===== config.mk =====
export PLATFORM = ihp-sg13g2
export DESIGN_NAME = divider_sequencer_flat
export DESIGN_NICKNAME = d
export VERILOG_FILES = /design/src/rtl/divider_sequencer_pkg.sv /design/src/rtl/divider_sequencer_if.sv /design/src/rtl/divider_sequencer_rr_arbiter_2.sv /design/src/rtl/divider_sequencer.sv /design/src/flat_wrapper.sv
export SDC_FILE = /design/constraint.sdc
export NUM_CORES = 1
export LEC_CHECK = 0
export ABC_AREA = 1
export BUFFER_PORTS_ARGS = -buffer_cell sg13g2_buf_2
export CAP_MARGIN = 20
export CELL_PAD_IN_SITES_DETAIL_PLACEMENT = 1
export CELL_PAD_IN_SITES_GLOBAL_PLACEMENT = 1
export CORE_MARGIN = 24
export CORE_UTILIZATION = 42
export CTS_CLUSTER_SIZE = 5
export DETAILED_ROUTE_END_ITERATION = 8
export PLACE_DENSITY_LB_ADDON = 0.1
export SYNTH_ARGS = -nofsm -noshare
export SYNTH_HDL_FRONTEND = slang
export SYNTH_HIERARCHICAL = 1
export SYNTH_SLANG_ARGS = --single-unit

===== constraint.sdc =====
create_clock -name CK -period 3.7 [get_ports CK]
set_input_delay 0.185 -clock CK [delete_from_list [all_inputs] [get_ports CK]]
set_output_delay 0.185 -clock CK [all_outputs]
set_load 0.01 [all_outputs]

===== src/rtl/divider_sequencer_pkg.sv =====
// Shared types and constants for the divider sequencer: FSM states,
// default operand width and the quotient reported on a zero divisor.
package divider_sequencer_pkg;

    localparam int DEF_NUM_BITS = 24;

    localparam logic [DEF_NUM_BITS-1:0] DZ_QUOTIENT = {DEF_NUM_BITS{1'b1}};

    typedef enum logic [1:0] {
        ST_IDLE = 2'd0,
        ST_LOAD = 2'd1,
        ST_RUN  = 2'd2,
        ST_RESP = 2'd3
    } state_t;

endpackage


===== src/rtl/divider_sequencer_if.sv =====
// Bundle of the two requester handshakes plus the divider-core control/data
// lines; the sequencer takes the slave view, the client/core side the master view.
interface divider_sequencer_if
    import divider_sequencer_pkg::*;
#(
    parameter int C_NUM_BITS = DEF_NUM_BITS
);
    logic                  req0_v;
    logic [C_NUM_BITS-1:0] req0_a;
    logic [C_NUM_BITS-1:0] req0_b;
    logic                  req0_rdy;
    logic                  rsp0_v;
    logic [C_NUM_BITS-1:0] rsp0_q;
    logic                  rsp0_dz;
    logic                  rsp0_ack;

    logic                  req1_v;
    logic [C_NUM_BITS-1:0] req1_a;
    logic [C_NUM_BITS-1:0] req1_b;
    logic                  req1_rdy;
    logic                  rsp1_v;
    logic [C_NUM_BITS-1:0] rsp1_q;
    logic                  rsp1_dz;
    logic                  rsp1_ack;

    logic                  div_ld;
    logic                  div_e;
    logic [C_NUM_BITS-1:0] div_a;
    logic [C_NUM_BITS-1:0] div_b;
    logic [C_NUM_BITS-1:0] div_q;
    logic                  busy;

    modport slave (
        input  req0_v, req0_a, req0_b, rsp0_ack,
        input  req1_v, req1_a, req1_b, rsp1_ack,
        input  div_q,
        output req0_rdy, rsp0_v, rsp0_q, rsp0_dz,
        output req1_rdy, rsp1_v, rsp1_q, rsp1_dz,
        output div_ld, div_e, div_a, div_b, busy
    );

    modport master (
        output req0_v, req0_a, req0_b, rsp0_ack,
        output req1_v, req1_a, req1_b, rsp1_ack,
        output div_q,
        input  req0_rdy, rsp0_v, rsp0_q, rsp0_dz,
        input  req1_rdy, rsp1_v, rsp1_q, rsp1_dz,
        input  div_ld, div_e, div_a, div_b, busy
    );

endinterface


===== src/rtl/divider_sequencer_rr_arbiter_2.sv =====
// Two-way round-robin readiness: a requester is offered the slot unless the
// other one is also asking and was not the most recently served.
module rr_arbiter_2 (
    input  logic req0_v,
    input  logic req1_v,
    input  logic last_served,
    input  logic enable,
    output logic gnt0,
    output logic gnt1
);

    // gntn deliberately ignores reqn_v so readiness never waits on its own valid
    assign gnt0 = enable & (~req1_v | last_served);
    assign gnt1 = enable & (~req0_v | ~last_served);

endmodule


===== src/rtl/divider_sequencer.sv =====
// Shares one iterative divider core between two requesters: arbitrates,
// latches operands, sequences load/enable for C_STEPS cycles and returns the quotient.
module divider_sequencer
    import divider_sequencer_pkg::*;
#(
    parameter int C_NUM_BITS = DEF_NUM_BITS,
    parameter int C_STEPS    = 24,
    parameter int C_CNT_W    = 5
) (
    input  logic                 CK,
    input  logic                 R,
    divider_sequencer_if.slave   bus
);

    state_t                state_r, next_state_s;
    logic [C_CNT_W-1:0]    cnt_r;
    logic                  last_served_r, owner_r, next_owner_s;
    logic                  gnt0_s, gnt1_s, acc0_s, acc1_s, acc_s;
    logic [C_NUM_BITS-1:0] sel_a_s, sel_b_s;
    logic                  sel_dz_s, ack_s, last_step_s;
    logic                  res_we_s, res_sel_s, res_dz_s;
    logic [C_NUM_BITS-1:0] res_q_s;
    logic                  div_ld_r, div_e_r, busy_r, rsp0_v_r, rsp1_v_r;
    logic [C_NUM_BITS-1:0] div_a_r, div_b_r, rsp0_q_r, rsp1_q_r;
    logic                  rsp0_dz_r, rsp1_dz_r;

    rr_arbiter_2 u_arb (
        .req0_v      (bus.req0_v),
        .req1_v      (bus.req1_v),
        .last_served (last_served_r),
        .enable      ((state_r == ST_IDLE) & ~R),
        .gnt0        (gnt0_s),
        .gnt1        (gnt1_s)
    );

    // Accept decode, operand select and result-write steering
    always_comb begin
        acc0_s      = gnt0_s & bus.req0_v;
        acc1_s      = gnt1_s & bus.req1_v;
        acc_s       = acc0_s | acc1_s;
        sel_a_s     = acc1_s ? bus.req1_a : bus.req0_a;
        sel_b_s     = acc1_s ? bus.req1_b : bus.req0_b;
        sel_dz_s    = (sel_b_s == {C_NUM_BITS{1'b0}});
        ack_s       = owner_r ? bus.rsp1_ack : bus.rsp0_ack;
        last_step_s = (cnt_r == C_CNT_W'(C_STEPS - 1));
        res_we_s    = (acc_s & sel_dz_s) | ((state_r == ST_RUN) & last_step_s);
        res_sel_s   = acc_s ? acc1_s : owner_r;
        res_q_s     = acc_s ? DZ_QUOTIENT : bus.div_q;
        res_dz_s    = acc_s;
    end

    // Next-state and next-owner logic
    always_comb begin
        next_state_s = state_r;
        next_owner_s = owner_r;
        case (state_r)
            ST_IDLE: begin
                if (acc_s) begin
                    next_owner_s = acc1_s;
                    next_state_s = sel_dz_s ? ST_RESP : ST_LOAD;
                end else begin
                    next_state_s = ST_IDLE;
                end
            end
            ST_LOAD: next_state_s = ST_RUN;
            ST_RUN:  next_state_s = last_step_s ? ST_RESP : ST_RUN;
            ST_RESP: next_state_s = ack_s ? ST_IDLE : ST_RESP;
            default: next_state_s = ST_IDLE;
        endcase
    end

    // Control state, step counter and registered handshake/core-control outputs
    always_ff @(posedge CK) begin
        if (R) begin
            state_r       <= ST_IDLE;
            owner_r       <= 1'b0;
            last_served_r <= 1'b1;
            cnt_r         <= {C_CNT_W{1'b0}};
            div_ld_r      <= 1'b0;
            div_e_r       <= 1'b0;
            busy_r        <= 1'b0;
            rsp0_v_r      <= 1'b0;
            rsp1_v_r      <= 1'b0;
        end else begin
            state_r  <= next_state_s;
            owner_r  <= next_owner_s;
            if (acc_s) begin
                last_served_r <= acc1_s;
            end
            cnt_r    <= (state_r == ST_RUN) ? cnt_r + C_CNT_W'(1) : {C_CNT_W{1'b0}};
            div_ld_r <= (next_state_s == ST_LOAD);
            div_e_r  <= (next_state_s == ST_LOAD) | (next_state_s == ST_RUN);
            busy_r   <= (next_state_s != ST_IDLE);
            rsp0_v_r <= (next_state_s == ST_RESP) & ~next_owner_s;
            rsp1_v_r <= (next_state_s == ST_RESP) & next_owner_s;
        end
    end

    // Operand latches and per-requester result registers (kept after ACK)
    always_ff @(posedge CK) begin
        if (R) begin
            div_a_r   <= {C_NUM_BITS{1'b0}};
            div_b_r   <= {C_NUM_BITS{1'b0}};
            rsp0_q_r  <= {C_NUM_BITS{1'b0}};
            rsp1_q_r  <= {C_NUM_BITS{1'b0}};
            rsp0_dz_r <= 1'b0;
            rsp1_dz_r <= 1'b0;
        end else begin
            if (acc_s) begin
                div_a_r <= sel_a_s;
                div_b_r <= sel_b_s;
            end
            if (res_we_s & ~res_sel_s) begin
                rsp0_q_r  <= res_q_s;
                rsp0_dz_r <= res_dz_s;
            end
            if (res_we_s & res_sel_s) begin
                rsp1_q_r  <= res_q_s;
                rsp1_dz_r <= res_dz_s;
            end
        end
    end

    assign bus.req0_rdy = gnt0_s;
    assign bus.req1_rdy = gnt1_s;
    assign bus.rsp0_v   = rsp0_v_r;
    assign bus.rsp1_v   = rsp1_v_r;
    assign bus.rsp0_q   = rsp0_q_r;
    assign bus.rsp1_q   = rsp1_q_r;
    assign bus.rsp0_dz  = rsp0_dz_r;
    assign bus.rsp1_dz  = rsp1_dz_r;
    assign bus.div_ld   = div_ld_r;
    assign bus.div_e    = div_e_r;
    assign bus.div_a    = div_a_r;
    assign bus.div_b    = div_b_r;
    assign bus.busy     = busy_r;

endmodule


===== src/flat_wrapper.sv =====
// flat-port wrapper written by rule: the top's interface ports become plain ports
module divider_sequencer_flat import divider_sequencer_pkg::*;
#(
    parameter int C_NUM_BITS = DEF_NUM_BITS,
    parameter int C_STEPS    = 24,
    parameter int C_CNT_W    = 5
)
  (CK, R, bus_req0_v, bus_req0_a, bus_req0_b, bus_rsp0_ack, bus_req1_v, bus_req1_a, bus_req1_b, bus_rsp1_ack, bus_div_q, bus_req0_rdy, bus_rsp0_v, bus_rsp0_q, bus_rsp0_dz, bus_req1_rdy, bus_rsp1_v, bus_rsp1_q, bus_rsp1_dz, bus_div_ld, bus_div_e, bus_div_a, bus_div_b, bus_busy);
  divider_sequencer_if #(.C_NUM_BITS(C_NUM_BITS)) bus_i ();
  input  logic CK;
  input  logic R;
  input wire logic [$bits(bus_i.req0_v)-1:0] bus_req0_v;
  input wire logic [$bits(bus_i.req0_a)-1:0] bus_req0_a;
  input wire logic [$bits(bus_i.req0_b)-1:0] bus_req0_b;
  input wire logic [$bits(bus_i.rsp0_ack)-1:0] bus_rsp0_ack;
  input wire logic [$bits(bus_i.req1_v)-1:0] bus_req1_v;
  input wire logic [$bits(bus_i.req1_a)-1:0] bus_req1_a;
  input wire logic [$bits(bus_i.req1_b)-1:0] bus_req1_b;
  input wire logic [$bits(bus_i.rsp1_ack)-1:0] bus_rsp1_ack;
  input wire logic [$bits(bus_i.div_q)-1:0] bus_div_q;
  output wire logic [$bits(bus_i.req0_rdy)-1:0] bus_req0_rdy;
  output wire logic [$bits(bus_i.rsp0_v)-1:0] bus_rsp0_v;
  output wire logic [$bits(bus_i.rsp0_q)-1:0] bus_rsp0_q;
  output wire logic [$bits(bus_i.rsp0_dz)-1:0] bus_rsp0_dz;
  output wire logic [$bits(bus_i.req1_rdy)-1:0] bus_req1_rdy;
  output wire logic [$bits(bus_i.rsp1_v)-1:0] bus_rsp1_v;
  output wire logic [$bits(bus_i.rsp1_q)-1:0] bus_rsp1_q;
  output wire logic [$bits(bus_i.rsp1_dz)-1:0] bus_rsp1_dz;
  output wire logic [$bits(bus_i.div_ld)-1:0] bus_div_ld;
  output wire logic [$bits(bus_i.div_e)-1:0] bus_div_e;
  output wire logic [$bits(bus_i.div_a)-1:0] bus_div_a;
  output wire logic [$bits(bus_i.div_b)-1:0] bus_div_b;
  output wire logic [$bits(bus_i.busy)-1:0] bus_busy;
  assign bus_i.req0_v = bus_req0_v;
  assign bus_i.req0_a = bus_req0_a;
  assign bus_i.req0_b = bus_req0_b;
  assign bus_i.rsp0_ack = bus_rsp0_ack;
  assign bus_i.req1_v = bus_req1_v;
  assign bus_i.req1_a = bus_req1_a;
  assign bus_i.req1_b = bus_req1_b;
  assign bus_i.rsp1_ack = bus_rsp1_ack;
  assign bus_i.div_q = bus_div_q;
  assign bus_req0_rdy = bus_i.req0_rdy;
  assign bus_rsp0_v = bus_i.rsp0_v;
  assign bus_rsp0_q = bus_i.rsp0_q;
  assign bus_rsp0_dz = bus_i.rsp0_dz;
  assign bus_req1_rdy = bus_i.req1_rdy;
  assign bus_rsp1_v = bus_i.rsp1_v;
  assign bus_rsp1_q = bus_i.rsp1_q;
  assign bus_rsp1_dz = bus_i.rsp1_dz;
  assign bus_div_ld = bus_i.div_ld;
  assign bus_div_e = bus_i.div_e;
  assign bus_div_a = bus_i.div_a;
  assign bus_div_b = bus_i.div_b;
  assign bus_busy = bus_i.busy;
  divider_sequencer #(.C_NUM_BITS(C_NUM_BITS), .C_STEPS(C_STEPS), .C_CNT_W(C_CNT_W)) u_core (.CK(CK), .R(R), .bus(bus_i));
endmodule

==> results of run 1 <==
logic make-up (layout without fill, tap and decap cells):
logic type	Yosys count	count (layout)	share of synthesized area, %
flip-flops	112	112	51.02
multiplexers	1	1	0.1687
AO/OA/AOI/OAI	128	128	10.95
other	1	112	0.06749
buffers and inverters	84	351	8.250
AND/OR/NAND/NOR	379	379	29.54
registers in the layout, summed over array words and instances, names as in the netlist, 2 cells and up:
name	cells
u_core/bus.rsp1_q	24
u_core/bus.rsp0_q	24
u_core/cnt_r	5
u_core/state_r	2
u_core/bus.div_a	24
u_core/bus.div_b	24
stage by stage:
stage	power [uW]	setup WS [ns]	utilization, %	instances	hold WS (ns)
global placement	2110	0.9686	54.41	1066	0.2640
CTS	3101	0.8354	57.43	1083	0.02208
floorplan	1954	1.852	-	816	0.2377
finish	3078	0.8740	57.43	1083	0.04461
detailed placement	2116	0.8592	54.41	1066	0.2753
global route	3188	0.4908	57.43	1083	0.04128
critical path, delay by kind of cell, from the launching register on:
kind	cells	cell delay, ns
buffers and inverters	8	1.16
DFF	1	0.20
AOI/OAI and AO/OA	2	0.30
and+or+nand+nor	11	1.04
metal layers:
metal   global-route usage (%)  routed length, um  vias up
Metal4                       0                119        0
Metal1                       -                  -     3009
Metal3                   14.59              13160       19
Metal5                       0                  0        -
Metal2                   22.05              15740     2446
Yosys cell counts:
cell type,n
a21oi_1,50
a21oi_2,3
and2_1,4
buf_1,34
buf_16,4
buf_2,2
buf_4,6
buf_8,7
dfrbpq_1,112
inv_1,26
inv_2,2
inv_4,3
mux2_1,1
nand2_1,98
nand2_2,8
nand2b_1,42
nand3_1,66
nand3b_1,5
nand4_1,1
nor2_1,107
nor2_2,40
nor2b_1,2
nor2b_2,1
nor3_1,5
o21ai_1,75
tiehi,1
power by group:
group | total (uW) | internal [uW] | switching [uW]
Combinational | 349 | 135 | 214
Clock | 978 | 647 | 330
Sequential | 1750 | 1730 | 24.8
Total | 3080 | 2510 | 569
cell usage in the layout, fill, tap and decap left out, drive strengths merged, types with 5 or more instances in the layout:
cell	count
dfrbpq	112
buf	320
nand2	106
nor3	5
nand3b	5
inv	31
tiehi	112
a21oi	53
o21ai	75
nand2b	42
nand3	66
nor2	147
final cells by class:
class | count | area (um^2)
clock buffers | 17 | 749.3
fillers | 1811 | 10550
inverters | 31 | 188.7
multi-input cells | 508 | 4373
flip-flops and latches | 112 | 5487
tie cells | 112 | 812.9
repair buffers | 303 | 2616
path summary, 6_finish.rpt:
check	startpoint	end	slack [ns]	depth (start not counted)
setup reg to reg	u_core/state_r[0]$_SDFF_PP0_	u_core/bus.rsp0_q[16]$_SDFFE_PP0P_	0.87	21
hold reg to reg	u_core/cnt_r[0]$_SDFF_PP0_	u_core/cnt_r[0]$_SDFF_PP0_	0.28	1
setup / recovery	u_core/state_r[0]$_SDFF_PP0_	u_core/bus.rsp0_q[16]$_SDFFE_PP0P_	0.87	21
hold / removal	R	u_core/bus.rsp1_dz$_SDFFE_PP0P_	0.04	2
==> flow_summary.toml, run 1 <==
[placed_design]
portBuffers = 230
dp_hpwl_mm = 24.71
place.gp.congestion = 0.5778
dpl-instance-area_mm2 = 0.01348

[cts]
ctsHoldBuffers = 0
tritoncts = "built"
cts_sinks = 112
cts_buffer_depth = 2
cts_root_buffer = "buf_8"
cts_resized = 0
post-cts-setup-buffers = 0
h-tree-depth = 4
numCtsBuffers = 17
clk_latency_ns = 0.30
clkSlewWorstSetupHoldPaths_ns = 0.03

[pwr]
p_leak_uw = 0.6225
p_per_area_mw_per_mm2 = 216.3
vdd_ir_drop_max_v = 0.005069

[critical_path]
critPathKind = "reg -> reg"
critPathRequiredTime_ns = 3.88
cp_common_cell = "buf_1"
slowest_delay_ns = 0.20
crit_chain = "nor2_1 > inv_1 > nor2_1 > inv_4 > a21oi_2 > nand2_2 > buf_1 > buf_1 > o21ai_1 > nand2_1 > nor2_1 > nor2b_2 > nand2_2 > nand2_2 > buf_1 > buf_1 > buf_1 > buf_1 > nand3_1 > nand2_1 > nor2_1"
crit_path_top_delay_cell = "dfrbpq_1"
start_kind = "register"
arrival_ns = 3.01
critPathMaxFanout = 8
endpoint_kind = "register"

[cells_and_area]
final_area_mm2 = 0.01423
diodes = 0
syn2layout_area_growth_pct = 32.29
drive_above_1_share_pct = 28.07
nNetsFinal = 1211

[synthesis]
synth-seq-area-share_pct = 51.02
syn_inst = 705
synth_area_leaders = "dfrbpq_1, nor2_1, nand2_1, o21ai_1, nand3_1"
yosys_register_bits = 112
synth.top_cell.area_share_pct = 51.02
avgSynthCellArea_um2 = 15.25
synth_top_area_cell = "dfrbpq_1"
yosys_warnings = 5
synth_cell_types = 26
synth_area_mm2 = 0.01075

[global_route]
grt_pass1_wl_mm = 43.08
grt_pass1_vias = 6129
gr-usage-all-layers_pct = 8.963
gr-total-overflow = 0
grt_max_degree = 17
antenna_found_initial = 0

[floorplanning]
pin_count = 231
die_area_mm2 = 0.04327
tapCellCount = 0
die_w_um = 208.0
die_h_um = 208.0
rows = 41
initial_core_util_pct = 43.41
coreArea_mm2 = 0.02477

[min_path]
hold_path.class = "in -> reg"

[sta]
max_freq_mhz = 353.9
skew_ns = 0.005701
rsz0062_at_grt = "no"
timing.final.crit_share_pct = 76.38
worstMarginPinSlew_ns = 0.3773
finalSetupTns_ns = 0
slew_violations = 0
slew_headroom_pct = 84.95
drv_fanout = 1
period_needed_ns = 2.826
setup_viol_count_final = 0
hold_violations = 0

[drt]
ant_nets = 0
drtIter0Drc = 227
drt_wl_total_mm = 29.02
drc = 0
vias_per_cell = 5.054
wl_per_cell_um = 26.79
vias = 5474
firstDrtPassIters = 4

[job]
drv_cap = 0

[run_status]
violations = "max-fanout violations"
outcome = "finished, violations left"
(Power assumes the default switching activity.)
==> inputs of run 2 (changes only) <==
--- a/config.mk
+++ b/config.mk
@@ -11,7 +11,7 @@
 export CELL_PAD_IN_SITES_DETAIL_PLACEMENT = 1
 export CELL_PAD_IN_SITES_GLOBAL_PLACEMENT = 1
 export CORE_MARGIN = 24
-export CORE_UTILIZATION = 42
+export CORE_UTILIZATION = 39
 export CTS_CLUSTER_SIZE = 5
 export DETAILED_ROUTE_END_ITERATION = 8
 export PLACE_DENSITY_LB_ADDON = 0.1
==> constraint.sdc (replaced) <==
create_clock -name CK -period 2.9 [get_ports CK]
set_input_delay 0.145 -clock CK [delete_from_list [all_inputs] [get_ports CK]]
set_output_delay 0.145 -clock CK [all_outputs]
set_load 0.01 [all_outputs]
==> run 2 against run 1 <==
  * The run still ends with max-fanout violations unresolved
  * Global-route usage decreased by 0.70 points
  * Die area is 5.9% higher
  * Clock power increased by 29%
  * Worst setup slack got worse by 0.47 ns
  * Combinational power rose by 26%
  * Wire length shrank 2.1%
  * Via count is 2.1% lower
  * Utilization decreased by 4.6 points
==> flow_summary.toml, run 2 (synthesis gave the netlist of run 1 again) <==
[placed_design]
dp_hpwl_mm = 24.18
portBuffers = 230
place.gp.congestion = 0.5906
dpl-instance-area_mm2 = 0.01346

[global_route]
grt_pass1_wl_mm = 41.95
gr-usage-all-layers_pct = 8.259
grt_use_metal2_pct = 19.98
antenna_found_initial = 0
gr-usage-metal4_pct = 0.1073
busiest_layer = "Metal2"
grt_pass1_vias = 5971
use_metal3_pct = 13.63
gr-total-overflow = 0
grt_max_degree = 17

[pwr]
vdd_ir_drop_max_v = 0.002993
p_leak_uw = 0.7591
p_per_area_mw_per_mm2 = 276.1

[cells_and_area]
drive_above_1_share_pct = 28.10
final_cell_mix = "buf_2, dfrbpq_1, tiehi"
nNetsFinal = 1210
syn2layout_area_growth_pct = 32.31
final_common_cell = "buf_2"
final_area_mm2 = 0.01423
diodes = 0
fillers = 1970

[floorplanning]
pin_count = 231
rows = 43
die_area_mm2 = 0.04582
tapCellCount = 0
coreArea_mm2 = 0.02692
die_h_um = 214.1
initial_core_util_pct = 39.95
die_w_um = 214.1

[cts]
cts_root_buffer = "buf_8"
cts_sinks = 112
h-tree-depth = 4
cts_resized = 0
clk_latency_ns = 0.30
ctsHoldBuffers = 1
clkSlewWorstSetupHoldPaths_ns = 0.03
tritoncts = "built"
post-cts-setup-buffers = 0
cts_buffer_depth = 2
numCtsBuffers = 17

[min_path]
min_delay_path_depth = 3
hold_path.class = "in -> reg"
hp-start = "bus_req1_a[15]"

[critical_path]
arrival_ns = 2.68
r2r.worst_path.cells = 20
critPathRequiredTime_ns = 3.09
critPathMaxFanout = 8
endpoint_kind = "register"
r2r_slack_ns = 0.41
crit_path_start = "u_core/state_r[0]$_SDFF_PP0_"
start_kind = "register"
reg2reg_from = "u_core/state_r[0]$_SDFF_PP0_"
critPathKind = "reg -> reg"

[drt]
vias_per_cell = 4.954
drtIter0Drc = 253
ant_nets = 0
firstDrtPassIters = 4
drc = 0
vias = 5360
wl_per_cell_um = 26.26
drt_wl_total_mm = 28.42

[run_status]
violations = "max-fanout violations"
outcome = "finished, violations left"

[sta]
skew_ns = 0.009278
finalSetupTns_ns = 0
worstMarginPinSlew_ns = 0.4248
slew_headroom_pct = 83.06
setup_viol_count_final = 0
slew_violations = 0
drv_fanout = 1
timing.final.crit_share_pct = 86.00
hold_violations = 0
max_freq_mhz = 401.0
period_needed_ns = 2.494
rsz0062_at_grt = "no"

[job]
drv_cap = 0
-- run 2: cell count changes in the layout (fill, tap and decap cells not counted) --
cell	delta
buf_1	-2
dlygate4sd3_1	+1
-- run 2: worst max-delay path, stage by stage, from the launching register on --
cell and delay (ns):
dfrbpq_1 0.20, nor2_1 0.17, inv_1 0.06, nor2_1 0.11
inv_4 0.05, a21oi_2 0.16, nand2_2 0.15, buf_1 0.15
buf_1 0.15, nand2_1 0.06, nand2_1 0.08, nor2_1 0.08
nand3_1 0.08, nor2_1 0.09, nand2_2 0.11, nand2_2 0.08
buf_1 0.16, buf_1 0.21, nand3_1 0.14, nand2_1 0.06
nor2_1 0.03
-- run 2: final cells by class --
class                           instances  area, um^2  area share [%]
Tie cell                              112       812.9           5.713
Inverter                               31       188.7           1.326
Multi-Input combinational cell        508        4373           30.73
Clock buffer                           17       749.3           5.267
Timing Repair Buffer                  302        2618           18.40
Sequential cell                       112        5487           38.56
-- run 2: worst paths after layout --
kind	end
worst min-delay path	u_core/bus.div_a[15]$_SDFFE_PP0P_
worst min register to register	u_core/cnt_r[0]$_SDFF_PP0_
worst max-delay path	u_core/bus.rsp0_q[21]$_SDFFE_PP0P_
worst max register to register	u_core/bus.rsp0_q[21]$_SDFFE_PP0P_
-- run 2: routing by layer --
layer   routed length (um)  up-vias
Metal1                   -     3005
Metal2               15270     2336
Metal3               12960       19
Metal4                 189        0
Metal5                   0        -
-- run 2: per-stage QoR --
| stage | total power, uW | instances | hold slack (ns) | setup slack, ns | util [%] |
|---|---|---|---|---|---|
| after floorplan | 2493 | 816 | 0.1977 | 1.052 | - |
| after global placement | 2691 | 1064 | 0.2611 | 0.5174 | 50.02 |
| after global routing | 4071 | 1082 | 0.05168 | 0.1713 | 52.86 |
| after CTS | 3967 | 1082 | 0.05503 | 0.4258 | 52.86 |
| after detailed placement | 2696 | 1064 | 0.2668 | 0.4447 | 50.02 |
| final | 3928 | 1082 | 0.07599 | 0.4059 | 52.86 |
-- run 2: power by group --
part / switching (uW) / internal (uW)
clock: 429 / 826
sequential: 31.1 / 2200
combinational: 268 / 172
total: 728 / 3200
